### src/rtl/vga_pkg.sv
`default_nettype none
// +---------------------------------------------------------------------+
// | vga_pkg : shared mode constants, delay-tap type and sizing helpers  |
// | Revision: 1.0                                                       |
// +---------------------------------------------------------------------+
package vga_pkg;

   typedef struct packed {
      int   h_active;
      int   h_fp;
      int   h_sync;
      int   h_bp;
      int   v_active;
      int   v_fp;
      int   v_sync;
      int   v_bp;
      logic hs_pol;
      logic vs_pol;
      int   pclk_hz;
   } vga_mode_t;

   // 800x600@72 with a 50 MHz pixel clock
   localparam vga_mode_t MODE_SVGA = '{
      h_active: 800, h_fp: 56, h_sync: 120, h_bp: 64,
      v_active: 600, v_fp: 37, v_sync: 6,   v_bp: 23,
      hs_pol: 1'b1, vs_pol: 1'b1, pclk_hz: 50_000_000
   };

   // 640x480@60 with a 25 MHz pixel clock
   localparam vga_mode_t MODE_VGA = '{
      h_active: 640, h_fp: 16, h_sync: 96, h_bp: 48,
      v_active: 480, v_fp: 10, v_sync: 2,  v_bp: 33,
      hs_pol: 1'b0, vs_pol: 1'b0, pclk_hz: 25_000_000
   };

   typedef struct packed {
      logic hs;
      logic vs;
      logic active;
      logic first;
   } vga_tap_t;

   function automatic int axis_total(input int active, input int fp,
                                     input int sync, input int bp);
      return active + fp + sync + bp;
   endfunction

   function automatic int cnt_width(input int total);
      return (total < 2) ? 1 : $clog2(total);
   endfunction

endpackage
`default_nettype wire

### src/rtl/vga_axis_counter.sv
`default_nettype none
// +---------------------------------------------------------------------+
// | vga_axis_counter : one timing axis (position, active, sync, wrap)   |
// | Revision: 1.0                                                       |
// +---------------------------------------------------------------------+
module vga_axis_counter
   import vga_pkg::*;
#(
   parameter  int ACTIVE = 800,
   parameter  int FP     = 56,
   parameter  int SYNC   = 120,
   parameter  int BP     = 64,
   localparam int TOTAL  = axis_total(ACTIVE, FP, SYNC, BP),
   localparam int W      = cnt_width(TOTAL)
) (
   input  logic         clk,
   input  logic         rst,
   input  logic         step_i,
   output logic [W-1:0] count_o,
   output logic         active_o,
   output logic         in_sync_o,
   output logic         wrap_o
);

   localparam logic [W-1:0] LAST    = W'(TOTAL - 1);
   localparam logic [W-1:0] ACT_END = W'(ACTIVE);
   localparam logic [W-1:0] SYNC_LO = W'(ACTIVE + FP);
   localparam logic [W-1:0] SYNC_HI = W'(ACTIVE + FP + SYNC - 1);

   logic [W-1:0] count_q;
   logic [W-1:0] count_d;

   always_comb begin
      count_d = count_q;
      if (step_i) begin
         count_d = wrap_o ? '0 : count_q + W'(1);
      end
   end

   always_ff @(posedge clk) begin
      if (rst) begin
         count_q <= '0;
      end else begin
         count_q <= count_d;
      end
   end

   assign count_o   = count_q;
   assign wrap_o    = (count_q == LAST);
   assign active_o  = (count_q < ACT_END);
   assign in_sync_o = (count_q >= SYNC_LO) && (count_q <= SYNC_HI);

endmodule
`default_nettype wire

### src/rtl/vga_param.sv
`default_nettype none
// +---------------------------------------------------------------------+
// | vga_param : programmable VGA timing with fetch-latency realignment  |
// | Revision: 1.0                                                       |
// +---------------------------------------------------------------------+
module vga_param
   import vga_pkg::*;
#(
   parameter  int H_ACTIVE  = MODE_SVGA.h_active,
   parameter  int H_FP      = MODE_SVGA.h_fp,
   parameter  int H_SYNC    = MODE_SVGA.h_sync,
   parameter  int H_BP      = MODE_SVGA.h_bp,
   parameter  int V_ACTIVE  = MODE_SVGA.v_active,
   parameter  int V_FP      = MODE_SVGA.v_fp,
   parameter  int V_SYNC    = MODE_SVGA.v_sync,
   parameter  int V_BP      = MODE_SVGA.v_bp,
   parameter  bit HS_POL    = MODE_SVGA.hs_pol,
   parameter  bit VS_POL    = MODE_SVGA.vs_pol,
   parameter  int CB        = 2,
   parameter  int FETCH_LAT = 1,
   localparam int H_TOTAL   = axis_total(H_ACTIVE, H_FP, H_SYNC, H_BP),
   localparam int V_TOTAL   = axis_total(V_ACTIVE, V_FP, V_SYNC, V_BP),
   localparam int HW        = cnt_width(H_TOTAL),
   localparam int VW        = cnt_width(V_TOTAL)
) (
   input  logic          clk,
   input  logic          rst,
   input  logic          en,
   input  logic [3*CB-1:0] pixel,
   output logic [CB-1:0] red,
   output logic [CB-1:0] green,
   output logic [CB-1:0] blue,
   output logic          hsync,
   output logic          vsync,
   output logic          blank,
   output logic          frame_start,
   output logic [HW-1:0] nextH,
   output logic [VW-1:0] nextV,
   output logic          nextActive
);

   logic [HW-1:0] h_count;
   logic [VW-1:0] v_count;
   logic          h_active, h_sync, h_wrap;
   logic          v_active, v_sync, v_wrap_unused;

   vga_axis_counter #(
      .ACTIVE (H_ACTIVE),
      .FP     (H_FP),
      .SYNC   (H_SYNC),
      .BP     (H_BP)
   ) u_h_axis (
      .clk       (clk),
      .rst       (rst),
      .step_i    (en),
      .count_o   (h_count),
      .active_o  (h_active),
      .in_sync_o (h_sync),
      .wrap_o    (h_wrap)
   );

   // The line counter steps only when the pixel counter wraps, so both wrap together.
   vga_axis_counter #(
      .ACTIVE (V_ACTIVE),
      .FP     (V_FP),
      .SYNC   (V_SYNC),
      .BP     (V_BP)
   ) u_v_axis (
      .clk       (clk),
      .rst       (rst),
      .step_i    (en & h_wrap),
      .count_o   (v_count),
      .active_o  (v_active),
      .in_sync_o (v_sync),
      .wrap_o    (v_wrap_unused)
   );

   assign nextH      = h_count;
   assign nextV      = v_count;
   assign nextActive = h_active & v_active;

   vga_tap_t tap_now;
   vga_tap_t tap_dly;

   always_comb begin
      tap_now.hs     = h_sync;
      tap_now.vs     = v_sync;
      tap_now.active = h_active & v_active;
      tap_now.first  = (h_count == '0) && (v_count == '0);
   end

   generate
      if (FETCH_LAT == 0) begin : g_lat_wire
         assign tap_dly = tap_now;
      end else begin : g_lat_pipe
         vga_tap_t dly_q [FETCH_LAT];

         always_ff @(posedge clk) begin
            if (rst) begin
               for (int i = 0; i < FETCH_LAT; i++) begin
                  dly_q[i] <= '0;
               end
            end else if (en) begin
               dly_q[0] <= tap_now;
               for (int i = 1; i < FETCH_LAT; i++) begin
                  dly_q[i] <= dly_q[i-1];
               end
            end
         end

         assign tap_dly = dly_q[FETCH_LAT-1];
      end
   endgenerate

   logic [CB-1:0] red_q, red_d, green_q, green_d, blue_q, blue_d;
   logic          hsync_q, hsync_d, vsync_q, vsync_d;
   logic          blank_q, blank_d, frame_start_q, frame_start_d;

   // frame_start is a single-clock pulse, so it drops even on idle clocks.
   always_comb begin
      red_d         = red_q;
      green_d       = green_q;
      blue_d        = blue_q;
      hsync_d       = hsync_q;
      vsync_d       = vsync_q;
      blank_d       = blank_q;
      frame_start_d = 1'b0;
      if (en) begin
         red_d         = tap_dly.active ? pixel[3*CB-1 -: CB] : '0;
         green_d       = tap_dly.active ? pixel[2*CB-1 -: CB] : '0;
         blue_d        = tap_dly.active ? pixel[CB-1:0]       : '0;
         hsync_d       = tap_dly.hs ? HS_POL : ~HS_POL;
         vsync_d       = tap_dly.vs ? VS_POL : ~VS_POL;
         blank_d       = ~tap_dly.active;
         frame_start_d = tap_dly.first;
      end
   end

   always_ff @(posedge clk) begin
      if (rst) begin
         red_q         <= '0;
         green_q       <= '0;
         blue_q        <= '0;
         hsync_q       <= ~HS_POL;
         vsync_q       <= ~VS_POL;
         blank_q       <= 1'b1;
         frame_start_q <= 1'b0;
      end else begin
         red_q         <= red_d;
         green_q       <= green_d;
         blue_q        <= blue_d;
         hsync_q       <= hsync_d;
         vsync_q       <= vsync_d;
         blank_q       <= blank_d;
         frame_start_q <= frame_start_d;
      end
   end

   assign red         = red_q;
   assign green       = green_q;
   assign blue        = blue_q;
   assign hsync       = hsync_q;
   assign vsync       = vsync_q;
   assign blank       = blank_q;
   assign frame_start = frame_start_q;

endmodule
`default_nettype wire

### config.mk
export PLATFORM = ihp-sg13g2
export DESIGN_NAME = vga_param
export DESIGN_NICKNAME = d
export VERILOG_FILES = /design/src/rtl/vga_pkg.sv /design/src/rtl/vga_axis_counter.sv /design/src/rtl/vga_param.sv
export SDC_FILE = /design/constraint.sdc
export NUM_CORES = 1
export LEC_CHECK = 0
export ABC_AREA = 1
export BUFFER_PORTS_ARGS = -buffer_cell sg13g2_buf_2
export CAP_MARGIN = 20
export CORE_MARGIN = 20
export CORE_UTILIZATION = 50
export DETAILED_ROUTE_END_ITERATION = 12
export PLACE_DENSITY = 0.76
export SKIP_LAST_GASP = 1
export SYNTH_ARGS = -nofsm -noshare
export SYNTH_HDL_FRONTEND = slang
export SYNTH_SLANG_ARGS = --single-unit
### constraint.sdc
create_clock -name clk -period 4.7 [get_ports clk]
set_clock_uncertainty 0.2 [all_clocks]
set_input_delay 1.41 -clock clk [delete_from_list [all_inputs] [get_ports clk]]
set_output_delay 1.41 -clock clk [all_outputs]
set_load 0.05 [all_outputs]
======== Yosys cells after proc, flatten, opt, wreduce, memory -nomap -nowiden ========
Memories as Yosys holds them, arrays and structs flattened.
Cells that the tools add are included.
word-level totals
  flip-flop bits (word level) ............. 31
  memory bits (writable) .................. 4
  input port bits ......................... 9
  memories kept ........................... 1
cells by class
  $add $sub $neg .......................... 2
  order comparisons ....................... 6
  equal/unequal tests ..................... 2
  multiplexer cells ....................... 14
  bitwise logic cells ..................... 4
  reductions and logical operators ........ 7
memories
  memory            depth  bits a word  rd ports  clocked after memory_dff  wr ports  RTL line         source
  g_lat_pipe.dly_q  1      4            1         0                         1         vga_param.sv:96  vga_tap_t dly_q [FETCH_LAT];
operators by type and width
  cell                   count
  $add 11x1->11 const B  1
  $eq 11x11->1 const B   1
  $ge 11x10->1 const B   1
  $le 11x10->1 const B   1
  $logic_not 11->1       1
  $lt 11x10->1 const B   1
  $mux 11                1
  $add 10x1->10 const B  1
  $eq 10x10->1 const B   1
  $ge 10x10->1 const B   1
  $le 10x10->1 const B   1
  $logic_not 10->1       1
  $lt 10x10->1 const B   1
  $mux 10                1
  $mux 1                 8
  $mux 2                 3
  $mux 4                 1
  $reduce_or 4->1        1
  $logic_and 1x1->1      3
  $and 1x1->1            2
  $not 1->1              2
  $reduce_or 2->1        1

======== Logic depth before layout (Yosys ltp) ========
Gate-level depths: netlist (run 1).
  word-level depth ........................ 5
  depth in mapped cells ................... 9
  mapped depth without buffers ............ 9

======== Modules after synthesis ========
A second synthesis (run 1) with hierarchy kept.
second synthesis, totals
  cell total of the unflattened synthesis .. 245
  area total of the unflattened synthesis .. 3409.2 um^2
by module, submodules not included
  module                        times used  cells each  area each (um^2)  sequential area each (um^2)
  vga_param                     1           82          1201.1            685.8
  vga_axis_counter at u_h_axis  1           87          1166.7            538.9
  vga_axis_counter at u_v_axis  1           76          1041.4            489.9

======== Worst setup path before layout (run 1) ========
OpenSTA, ideal clock, no wires.
  path kind ............................... register to output
  start point ............................. reg u_v_axis.count_q[8] (netlist: u_v_axis.count_o[8])
  end point ............................... out nextActive
  data arrival time ....................... 1291 ps
  path slack .............................. 1799 ps
  stages on the path, launching flop included .. 7
  path buffers ............................ 0
  cells stage by stage .................... dfrbpq_1 > nor2_1 > inv_1 > nor3_1 > o21ai_1 > inv_1 > nor4_1
on the way
  word-level cells in the longest chain between the ends .. 2
RTL lines
  what                      RTL line                source
  start: declaration        vga_axis_counter.sv:30  logic [W-1:0] count_q;
  start signal: assignment  vga_axis_counter.sv:44  count_q <= count_d;
  $lt 10x10->1              vga_axis_counter.sv:50  assign active_o = (count_q < ACT_END);
  $and 1x1->1               vga_param.sv:80         assign nextActive = h_active & v_active;
  end: declaration          vga_param.sv:39         output logic nextActive
Every way passes these cells.

======== Final worst setup path (run 1) ========
Same ends and word-level chain as after synthesis.

==> out/results.txt, run 1 <==
The run finished with clean final reports. Broken down by cell family, the worst path's largest delay share belongs to simple AND/OR/NAND/NOR gates. The quantity of I/O buffers inserted on ports works out to 40. The master cell of the clock root buffer was sg13g2_buf_4. The total of fill cells in the finished design is 321, and the cell count after synthesis is 210. The tools report the antenna diode count as 0. The number of I/O pins was 41; the utilization after layout was 65.4%. The tools report the placed instance count as 285.

The tools report the critical path endpoint category as an output port. Dividing the final minimum period by the clock period gives 59.4%. The tools report the later-pin clock latency in the skew report as 220 ps.

The tools report the end of the worst register-to-register path as u_v_axis.count_o[9]$_SDFFE_PP0P_. The detailed-route via count was 1532; the final sum of negative setup slack was 0 ps. VDD sags by at most 0.828 mV. STA puts the critical path data arrival time at 1180 ps. For the maximum achievable frequency, the log shows 358 MHz. The tools report the slack of the worst reg-to-reg path as 3130 ps. In the final design database the tool counted 305 nets. The clock buffer count from CTS is 9. The worst path in the final design needs a cycle of 2790 ps, including I/O delays and setup. The total global routing track utilization was 5.95%. Row generation in the floorplan step produced 20 rows. After detailed routing, the total wire length is 5860 um. The number of warnings issued by yosys was 1. The detail route stage leaves a number of antenna-violating nets equal to 0. Setup violations remaining at the end of the flow were counted as 0. Maximum number of pins on one net before global-route repair: 9. Headroom to the max-slew limit came out at 89.1%. The average cell area after synthesis is 14.7 um^2.

After detailed routing, the number of vias per cell comes to 5.12. For the synthesized area, the log shows 3090 um^2. In the final layout, the share of cells above drive strength 1 is 18.7%.

After detailed routing, the number of remaining DRC violations is 0. For this design, the CTS-stage hold fixing added 0 buffers. The logs give 1499 for the via count of the first global-routing pass and 3 for the maximum level of the CTS H-tree. In this run the static leakage power is 0.142 uW.

The number of iterations in the first detailed-routing pass is 5. The kind of path behind the tightest hold check was flip-flop to flip-flop. The synthesized netlist contains 18 unique library cells.

The logs give 0 for the max-slew violation count and 72 for the number of DRC markers after the initial detailed-route iteration. The tools report the type of element launching the critical path as a flip-flop. In this design, the critical path's most frequently occurring cell is sg13g2_inv_1.

Worst flop-to-flop path startpoint: u_h_axis.count_o[0]$_SDFFE_PP0P_. After synthesis, flip-flops and latches occupy 55.5% of the total area. The areal power density over the cells came out at 149 nW/um^2. In this run the worst path has a maximum fanout of 6.

Buffers inserted during post-CTS setup optimization: 0. Once detailed placement completed, the half-perimeter wirelength came to 4720 um. The max-cap violation count was 0. The floorplan step set the die width to 119 um.

In this design, the stage delay of the slowest critical-path cell is 240 ps. TritonCTS built the clock tree. After detailed routing, the average wire length per cell comes to 19.6 um. Traced cell by cell, the critical path runs through nor2_1 > inv_1 > nor3_1 > o21ai_1 > inv_1 > nor4_1 > buf_2. After clock tree synthesis, the repair step resized 0 gates.

In this run the most critical hold path is launched from g_lat_pipe.dly_q[0][0]$_SDFFCE_PN0P_. The max-fanout violation count was 0. The number of clock sinks is 35, and the count of state elements after synthesis is 35. Across all setup checks in the final design, the least slack found is 1910 ps. The path with the worst hold slack has its endpoint at frame_start$_SDFF_PP0_. The synthesis-to-layout area growth works out to 25.1%.

The number of buffers on the longest clock path is 2, and the height of the die is 119 um. The classification of the worst setup path was flip-flop to output port. Setup repair after global routing left no endpoint under its margin. The number of antenna violations at the first check in global routing came out at 0. The number of cell instances on the worst register-to-register path came out at 7.

Power comes to 576 uW. The minimum setup slack after placement was 1900 ps; the number of instances on the worst hold path was 2. The tools report the total die area as 14100 um^2. The pin slew with the least headroom to its limit was 273 ps.

The tools report the tap cell count as 0. The tools report the data required time at the worst endpoint as 3090 ps. The final non-filler cell total came out at 299. After clock tree synthesis, the clock-pin slew on the worst setup and hold paths is 40 ps. Routability-driven placement finished with a final weighted congestion of 0.501. The number of buffer and inverter stages on the critical path was 3. For this run the aggregate overflow at the end of global routing stands at 0.

The logs give 9160 um for the global-route wire length before repair and 5910 um^2 for the core box area. Among all stages on the critical path, the largest delay is contributed by sg13g2_dfrbpq_1. The initial utilization of the core area, before any placement, comes to 52.3%.

The number of hold violations in the final report is 0.
==> logic make-up after synthesis <==
kind of cell	count (synthesis)	synth area share, %
DFF	35	55.5
and+or+nand+nor	105	28.7
buffers and inverters	41	7.28
other	1	0.235
AOI/OAI and AO/OA	28	8.33
==> how the worst max path moves through the flow <==
stage,from,to,cells after the start
finish,u_v_axis.count_o[8]$_SDFFE_PP0P_,nextActive,7
detailed placement,en,u_h_axis.count_o[10]$_SDFFE_PP0P_,9
CTS,u_v_axis.count_o[3]$_SDFFE_PP0P_,nextActive,6
floorplan,u_v_axis.count_o[8]$_SDFFE_PP0P_,nextActive,6
global route,u_v_axis.count_o[8]$_SDFFE_PP0P_,nextActive,7
global placement,en,u_h_axis.count_o[9]$_SDFFE_PP0P_,8
==> layout by cell type, fill, tap and decap left out <==
master | netlist | routed
sg13g2_buf_2 | 0 | 40
sg13g2_o21ai_1 | 19 | 19
sg13g2_buf_1 | 1 | 2
sg13g2_inv_1 | 40 | 45
sg13g2_nand3_1 | 11 | 11
sg13g2_a21oi_1 | 8 | 8
sg13g2_nor3_1 | 21 | 21
sg13g2_nor3_2 | 3 | 3
sg13g2_nand2_1 | 24 | 24
sg13g2_tiehi | 1 | 35
sg13g2_and2_1 | 2 | 2
sg13g2_nand2_2 | 2 | 2
sg13g2_nor2b_1 | 2 | 2
sg13g2_nor2_1 | 33 | 33
sg13g2_nor4_1 | 4 | 4
sg13g2_nor2_2 | 2 | 2
sg13g2_dfrbpq_1 | 35 | 35
sg13g2_buf_4 | 0 | 9
sg13g2_a21o_1 | 1 | 1
sg13g2_nand4_1 | 1 | 1
==> through the flow <==
| stage | hold WS, ps | area (um^2) |
|---|---|---|
| final | 94.2 | 3870 |
| after global routing | 103 | 3870 |
| after CTS | 95.4 | 3870 |
| after detailed placement | 83.1 | 3710 |
| after global placement | 77.2 | 3710 |
| after floorplan | 56.2 | 3340 |
==> cells in the mapped netlist (all sizes together) <==
master  instances  area (um^2)
inv            40          218
dfrbpq         35         1710
nor2           35          261
nand2          26          196
nor3           24          240
o21ai          19          172
nand3          11         99.8
a21oi           8         72.6
nor4            4         43.5
and2            2         18.1
nor2b           2         18.1
a21o            1         12.7
buf             1         7.26
nand4           1         10.9
tiehi           1         7.26
==> worst min-delay path, cell delays in order, from the launching register on <==
cell             delay (ps)
sg13g2_dfrbpq_1         170
sg13g2_inv_1             50
sg13g2_nor2_1            40
==> flip-flops by register name, indices dropped and copies added, names as in the netlist <==
signal and flops:
red 2, u_h_axis.count_o 11, green 2, vsync 1, frame_start 1, hsync 1
u_v_axis.count_o 10, blue 2, g_lat_pipe.dly_q 4, blank 1
==> final cells by class <==
class | count | area [um^2] | area share [%]
Multi-Input combinational cell | 133 | 1140 | 29.6
Sequential cell | 35 | 1710 | 44.3
Clock inverter | 5 | 27.2 | 0.704
Clock buffer | 9 | 131 | 3.38
Timing Repair Buffer | 42 | 377 | 9.76
Inverter | 40 | 218 | 5.63
Tie cell | 35 | 254 | 6.57
==> routing by layer <==
metal | part of all wire [%] | global-route usage (%) | routed length [um]
Metal5 | 0 | 0 | 0
Metal2 | 57 | 16.0 | 3350
Metal3 | 41 | 8.77 | 2390
Metal4 | 2.0 | 0 | 116
==> report_power, final <==
part,internal [uW],total (uW),switching [uW]
logic,6.35,24.4,18.0
clock network,73.2,142,69.1
registers,407,409,1.89
total,487,576,89.0
(Power assumes the default switching activity.)
==> inputs of run 2 (changes only) <==
- ABC_AREA: 1 -> 0
- clock period: 4.7 -> 2.7 ns (I/O delays scaled with it)
==> out/results.txt, run 2 <==
The flow ran to the end, and the final reports show no timing, DRC or antenna violations. The tools report the global routing Metal2 resource utilization as 16.0%. After the first detailed-routing iteration, the DRC count stood at 80. The total overflow reported by the global router was 0; the tap cell count was 0.

The commonest cells after synthesis are sg13g2_dfrbpq_1 (35), sg13g2_nor2_1 (29), sg13g2_nand2_1 (15). The number of antenna violations at the first check in global routing is 0, and the number of I/O pins is 41. The critical path's slowest cell was sg13g2_dfrbpq_1. Relative to the synthesized area, the layout overhead comes to 25.1%.

The post-detailed-route wirelength per cell was 20.8 um; the clock period minus worst slack was 2120 ps. The worst-case IR drop observed on VDD is 2.56 mV. The count of state elements after synthesis was 35; the number of iterations in the first detailed-routing pass was 4. Commonest non-fill, non-tap cell in the layout: sg13g2_buf_2. For this run, global-route usage on Metal3 was measured as 8.41%. The register clock-pin slew on the reported worst setup and hold paths was 40 ps; the number of setup violations in the final report was 0. TritonCTS built the clock tree. By area the synthesized netlist is led by sg13g2_dfrbpq_1 (55%), sg13g2_nor2_1 (6.8%), sg13g2_xor2_1 (4.7%).

The end of the worst register-to-register path is u_v_axis.count_o[9]$_SDFFE_PP0P_. The detail route stage leaves a number of antenna-violating nets equal to 0. The tools report the critical hold path startpoint as g_lat_pipe.dly_q[0][0]$_SDFFCE_PN0P_. Classification of the worst setup path: flip-flop to output port. The number of cell instances on the worst register-to-register path is 5, and the areal power density over the cells is 259 nW/um^2. The post-cts sizing count is 0, and the maximum achievable frequency is 473 MHz. For the max-cap violation count, the log shows 0.

After global routing, the most crowded layer is Metal2. The run gives 1110 ps as the worst path arrival time. The share of synthesized area occupied by flip-flops and latches was 55.0%.

The worst hold path belongs to the class flip-flop to flip-flop. The horizontal extent of the die came out at 119 um. In the routed layout, each cell is associated on average with a via count of 5.20. The count of distinct cell types in the synthesized netlist was 27. By instance count, the leading cell after synthesis is sg13g2_dfrbpq_1. For the synthesized area, the log shows 3120 um^2. Number of buffers on the longest clock path: 2.

Leaving out fill and tap cells, the most frequent cells in the layout are sg13g2_buf_2 (40), sg13g2_dfrbpq_1 (35), sg13g2_tiehi (35). Entering global routing, the biggest net connects 9 pins. The total global routing track utilization is 5.86%, and the global-route Metal4 utilization is 0%. The detailed-route via count is 1405, and the max-slew violation count is 0. The data required time at the worst endpoint was 1690 ps. The worst setup path is launched from a flip-flop. The weighted congestion at the end of routability-driven global placement was 0.488.

In this run the tightest slew margin relative to its limit is 83.9%. Row generation in the floorplan step produced 20 rows. The final routed DRC violation total was 0; the final sum of negative setup slack was 0 ps.

The run gives 88.9 ps as the worst-case hold slack. The later pin in the worst-skew pair is clocked with a latency of 230 ps. Traced cell by cell, the critical path runs through nor2_1 > o21ai_1 > a221oi_1 > buf_2. Across all setup checks in the final design, the least slack found is 584 ps.

STA classifies the critical path endpoint as an output port. The number of clock sinks is 35. In this run the critical register-to-register path is launched from u_h_axis.count_o[1]$_SDFFE_PP0P_. The number of clock buffers added by TritonCTS is 9.

The cell count after synthesis was 180; the pin slew with the least headroom to its limit was 404 ps. Leakage power: 0.141 uW. Each instance of the synthesized netlist takes up on average 17.3 um^2. The run gives 4430 um as the half-perimeter wire length after detailed placement.

The largest total area in the synthesized netlist belongs to sg13g2_dfrbpq_1. The register with the most flip-flops in the layout has 11 of them. Number of hold violations in the final report: 0. For this configuration, the core starts out at a cell density of 52.4%.

In this design, the stage delay of the slowest critical-path cell is 240 ps. Of the cells placed in the final design, the portion with a size suffix greater than 1 is 18.9%. The number of instances on the worst hold path is 1. In this run the biggest area consumer among cell types represents 55.0% of the synthesized area.

The minimum setup slack after placement is 411 ps, and the period utilization is 78.4%. For the buffers inserted during post-CTS setup optimization, the log shows 0. The floorplan step defined a die boundary enclosing 14200 um^2.

Of all nets on the critical path, the largest fanout is 7. The total of fill cells in the finished design came out at 328. After clock tree synthesis, the flow added hold-fix buffers numbering 0. The max-fanout violation count is 0, and the final wirelength is 5620 um.

0 antenna diodes ended up in the layout. Core box area: 5950 um^2. The tools report the global-route wire length before repair as 8880 um. The height of the die was 119 um. Setup repair after global routing left no endpoint under its margin. Port buffering added 40 buffers. The via count of the first global-routing pass is 1427. The final net count is 276. Cells fill 65.5% of the core in the end. The path with the worst hold slack has its endpoint at frame_start$_SDFF_PP0_. The most used flip-flop cell after synthesis is sg13g2_dfrbpq_1.

The worst register-to-register path has a setup slack of 1000 ps. The run gives 1 as the number of warnings issued by yosys. The tree is rooted in a sg13g2_buf_4. The tools report the maximum level of the CTS H-tree as 3.
## run 2: changes by cell type after synthesis, moves of 4 or more
cell and change:
sg13g2_nand2_1 -9, sg13g2_nor2_1 -4, sg13g2_inv_1 -33, sg13g2_buf_1 +5
sg13g2_nor3_1 -17, sg13g2_o21ai_1 -15, sg13g2_nand4_1 +8, sg13g2_xor2_1 +10
sg13g2_a22oi_1 +6, sg13g2_xnor2_1 +9
## run 2: metrics by stage
stage	power, uW	std cells	instance area, um^2
after floorplan	752	214	3360
after global placement	766	256	3740
after detailed placement	768	256	3740
after CTS	1020	270	3900
after global routing	1040	270	3900
final	1010	270	3900
## run 2: worst max-delay path by stage
stage | startpoint | to
6_report | u_v_axis.count_o[7]$_SDFFE_PP0P_ | nextActive
5_1_grt | u_v_axis.count_o[7]$_SDFFE_PP0P_ | nextActive
4_1_cts | u_v_axis.count_o[7]$_SDFFE_PP0P_ | nextActive
3_5_place_dp | en | u_v_axis.count_o[9]$_SDFFE_PP0P_
3_3_place_gp | en | u_v_axis.count_o[9]$_SDFFE_PP0P_
2_1_floorplan | u_h_axis.count_o[5]$_SDFFE_PP0P_ | nextActive
## run 2: final cells by class
class,instances,area [um^2],area share (%)
inverters,7,38.1,0.977
clock buffers,9,131,3.35
clock inverters,5,27.2,0.698
flip-flops and latches,35,1710,44.0
repair buffers,48,421,10.8
multi-input cells,131,1310,33.7
tie cells,35,254,6.51
## run 2: power by group
part	switching [uW]	internal [uW]
clock	122	127
combinational	31.8	14.4
sequential	4.32	709
## run 2: kinds of logic (layout without fill, tap and decap cells)
kind of cell,count (synthesis),after routing,synth area share (%)
DFF,35,35,55.0
AOI/OAI and AO/OA,23,23,7.56
xor gates and xnor gates,19,19,8.85
buffers and inverters,13,69,2.62
and+or+nand+nor,89,89,25.7
other,1,35,0.233
## run 2: per-layer routing
layer	vias to the layer above	routed length, um	share of wire [%]
Metal2	600	3170	56
Metal5	-	0	0
Metal4	0	82	1.5
Metal1	787	-	-
Metal3	18	2370	42
## run 2: worst max-delay path, delay by kind of cell (launching register included)
family	cells	cell delay, ps
AOI/OAI and AO/OA	2	300
buffers and inverters	1	210
DFF	1	240
and+or+nand+nor	1	140
==> inputs of run 3 (changes only) <==
- CORE_UTILIZATION: 50 -> 49
- PLACE_DENSITY: 0.76 -> 0.77
- clock period: 2.7 -> 1.8 ns (I/O delays scaled with it)
==> out/results.txt, run 3 (same netlist as run 2, synthesis figures left out) <==
The number of DRC markers after the initial detailed-route iteration is 111, and the longest individual stage delay on the worst path is 220 ps. The maximum fanout along the worst path is 8, and the final sum of negative setup slack is 0 ps. Global routing used 5.75% of the available tracks.

The register clock-pin slew on the reported worst setup and hold paths came out at 40 ps. The horizontal extent of the die is 120 um, and the number of core rows is 20. STA classifies the critical path startpoint as a flip-flop. The largest individual stage delay along the critical path comes from the cell sg13g2_dfrbpq_2. Entering global routing, the biggest net connects 9 pins. The clock network is responsible for 25.3% of the overall power. For the number of I/O pins, the log shows 41. The tree is rooted in a sg13g2_buf_4. The areal power density over the cells was 378 nW/um^2; the pin slew with the least headroom to its limit was 192 ps. Of the total power, the share spent switching nets is 15.5%. The post-detailed-route wirelength per cell came out at 20.0 um. For this run, the detailed router's first-pass iteration total came to 4.

Counting the fill cells in the layout gives 319. The worst setup path is captured at an output port. The max-cap violation count is 0, and the final routed DRC violation total is 0. The clock reaches the later pin of the worst-skew pair after 220 ps. The number of buffer and inverter stages on the critical path was 1.

Dividing the final minimum period by the clock period gives 97.0%. The tools report the total die area as 14300 um^2. The max-fanout violation count was 0; the synthesis-to-layout area growth was 29.5%. Data on the critical path is required at its endpoint by 1060 ps. 0 antenna diodes ended up in the layout.

The core region is 5990 um^2. The number of buffers added to fix hold violations after cts is 0, and the quantity of I/O buffers inserted on ports is 40. In the layout the commonest cells are sg13g2_buf_2 (40), sg13g2_tiehi (35), sg13g2_nor2_1 (28).

The run gives 1481 as the via count of the first global-routing pass. By startpoint and endpoint, the worst setup path is classified as flip-flop to output port. Grouping stages by cell kind, the critical path spends the most delay in flip-flops. Buffers inserted during clock tree synthesis total 9. The signal on the critical path passes through or3_1 > a221oi_1 > buf_4. Summed over all cells, the static leakage comes to 0.137 uW. The commonest non-fill, non-tap cell in the layout is sg13g2_buf_2. Setup repair after global routing left no endpoint under its margin. Summing all non-filler instances in the final layout gives an area of 4040 um^2. The run gives 92.4% as the worst relative slew slack. The kind of path behind the tightest hold check was flip-flop to flip-flop.

The flow inserted 0 tap cells. The worst path in the final design needs a cycle of 1750 ps, including I/O delays and setup. The max-slew violation count was 0. The analysis attributes to net switching a power of 236 uW.

The starting density of the core was 52.1%. The flow ran to the end, and the final reports show no timing, DRC or antenna violations. The number of hold violations in the final report was 0; the global-route wire length before repair was 8870 um. The logs give 0 for the number of nets with antenna violations after detailed routing and 1730 um^2 for the sequential cell area.

The half-perimeter wire length after detailed placement is 4320 um, and the flip-flop count of the largest register after layout is 11. The via-per-instance ratio is 5.10, and the peak supply drop is 4.00 mV. The number of setup violations in the final report came out at 0. The part of the total power dissipated in combinational logic was 4.5%. The number of buffers on the longest clock path is 2. The logs give 1320 um^2 for the multi-input logic area and 288 for the final net count.

The floorplan step set the die height to 120 um. The weighted congestion at the end of routability-driven global placement is 0.498. TritonCTS built the clock tree. For the internal power, the log shows 1290 uW.

The number of antenna violations at the first check in global routing was 0. The run gives 70.2% as the part of the total power dissipated in sequential elements. The maximum level of the CTS H-tree was 3; the final wirelength was 5690 um. The area after detailed placement was 3790 um^2; the number of clock sinks was 35. Summing over every cut layer, the via total after detailed routing is 1448.

The worst path arrival time was 1010 ps. In the final layout, the share of cells above drive strength 1 is 22.5%. Timing would allow up to 573 MHz. The run gives 0 as the total overflow reported by the global router.
-- run 3: what timing repair did --
action,CTS,global route
gates resized for setup,1,5
endpoints found under the setup margin,1,1
setup buffers,0,7
hold endpoints to repair,0,0
pin swaps,1,2
-- run 3: final timing paths --
check,to,startpoint,slack (ps),cells after the start
setup reg to reg,u_v_axis.count_o[6]$_SDFFE_PP0P_,u_h_axis.count_o[4]$_SDFFE_PP0P_,370,6
setup / recovery,nextActive,u_h_axis.count_o[7]$_SDFFE_PP0P_,50,3
hold / removal,frame_start$_SDFF_PP0_,g_lat_pipe.dly_q[0][0]$_SDFFCE_PN0P_,80,1
hold reg to reg,frame_start$_SDFF_PP0_,g_lat_pipe.dly_q[0][0]$_SDFFCE_PN0P_,80,1
-- run 3: worst reg2reg max path: stages (launching register included) --
cell and delay, ps:
sg13g2_dfrbpq_1 250, sg13g2_or3_1 210, sg13g2_nor4_2 140, sg13g2_buf_2 160, sg13g2_nand4_1 170, sg13g2_xnor2_1 120
sg13g2_nor2_1 50
-- run 3: metrics by stage --
step	hold WS (ps)	std cells	total power, uW	util, %	setup slack, ps
floorplan	68.2	214	1130	-	1.52
global placement	77.0	261	1150	63.3	43.4
detailed placement	74.5	261	1150	63.3	16.1
CTS	83.4	277	1540	66.3	8.74
global route	98.6	284	1580	67.4	2.34
finish	82.0	284	1530	67.4	54.5
-- run 3: layer usage --
layer	wire length [um]	vias to the layer above	track usage, %
Metal1	-	822	-
Metal2	3230	609	15.7
Metal3	2360	17	8.25
Metal4	100	0	0
Metal5	0	-	0
-- run 3: final cells by class --
type | instances | share of cell area [%]
sequential | 35 | 42.9
inverter | 7 | 0.989
clock inverter | 5 | 0.674
multi-input combinational | 131 | 32.8
timing repair buffer | 60 | 12.8
clock buffer | 11 | 3.60
tie | 35 | 6.29
-- run 3: power groups by stage --
stage                     Clock [uW]  Sequential [uW]  Combinational [uW]
final                            386             1070                68.9
after CTS                        401             1070                68.9
after detailed placement           0             1080                68.7
after floorplan                    0             1100                31.1
after global routing             434             1070                76.7
after global placement             0             1080                68.2
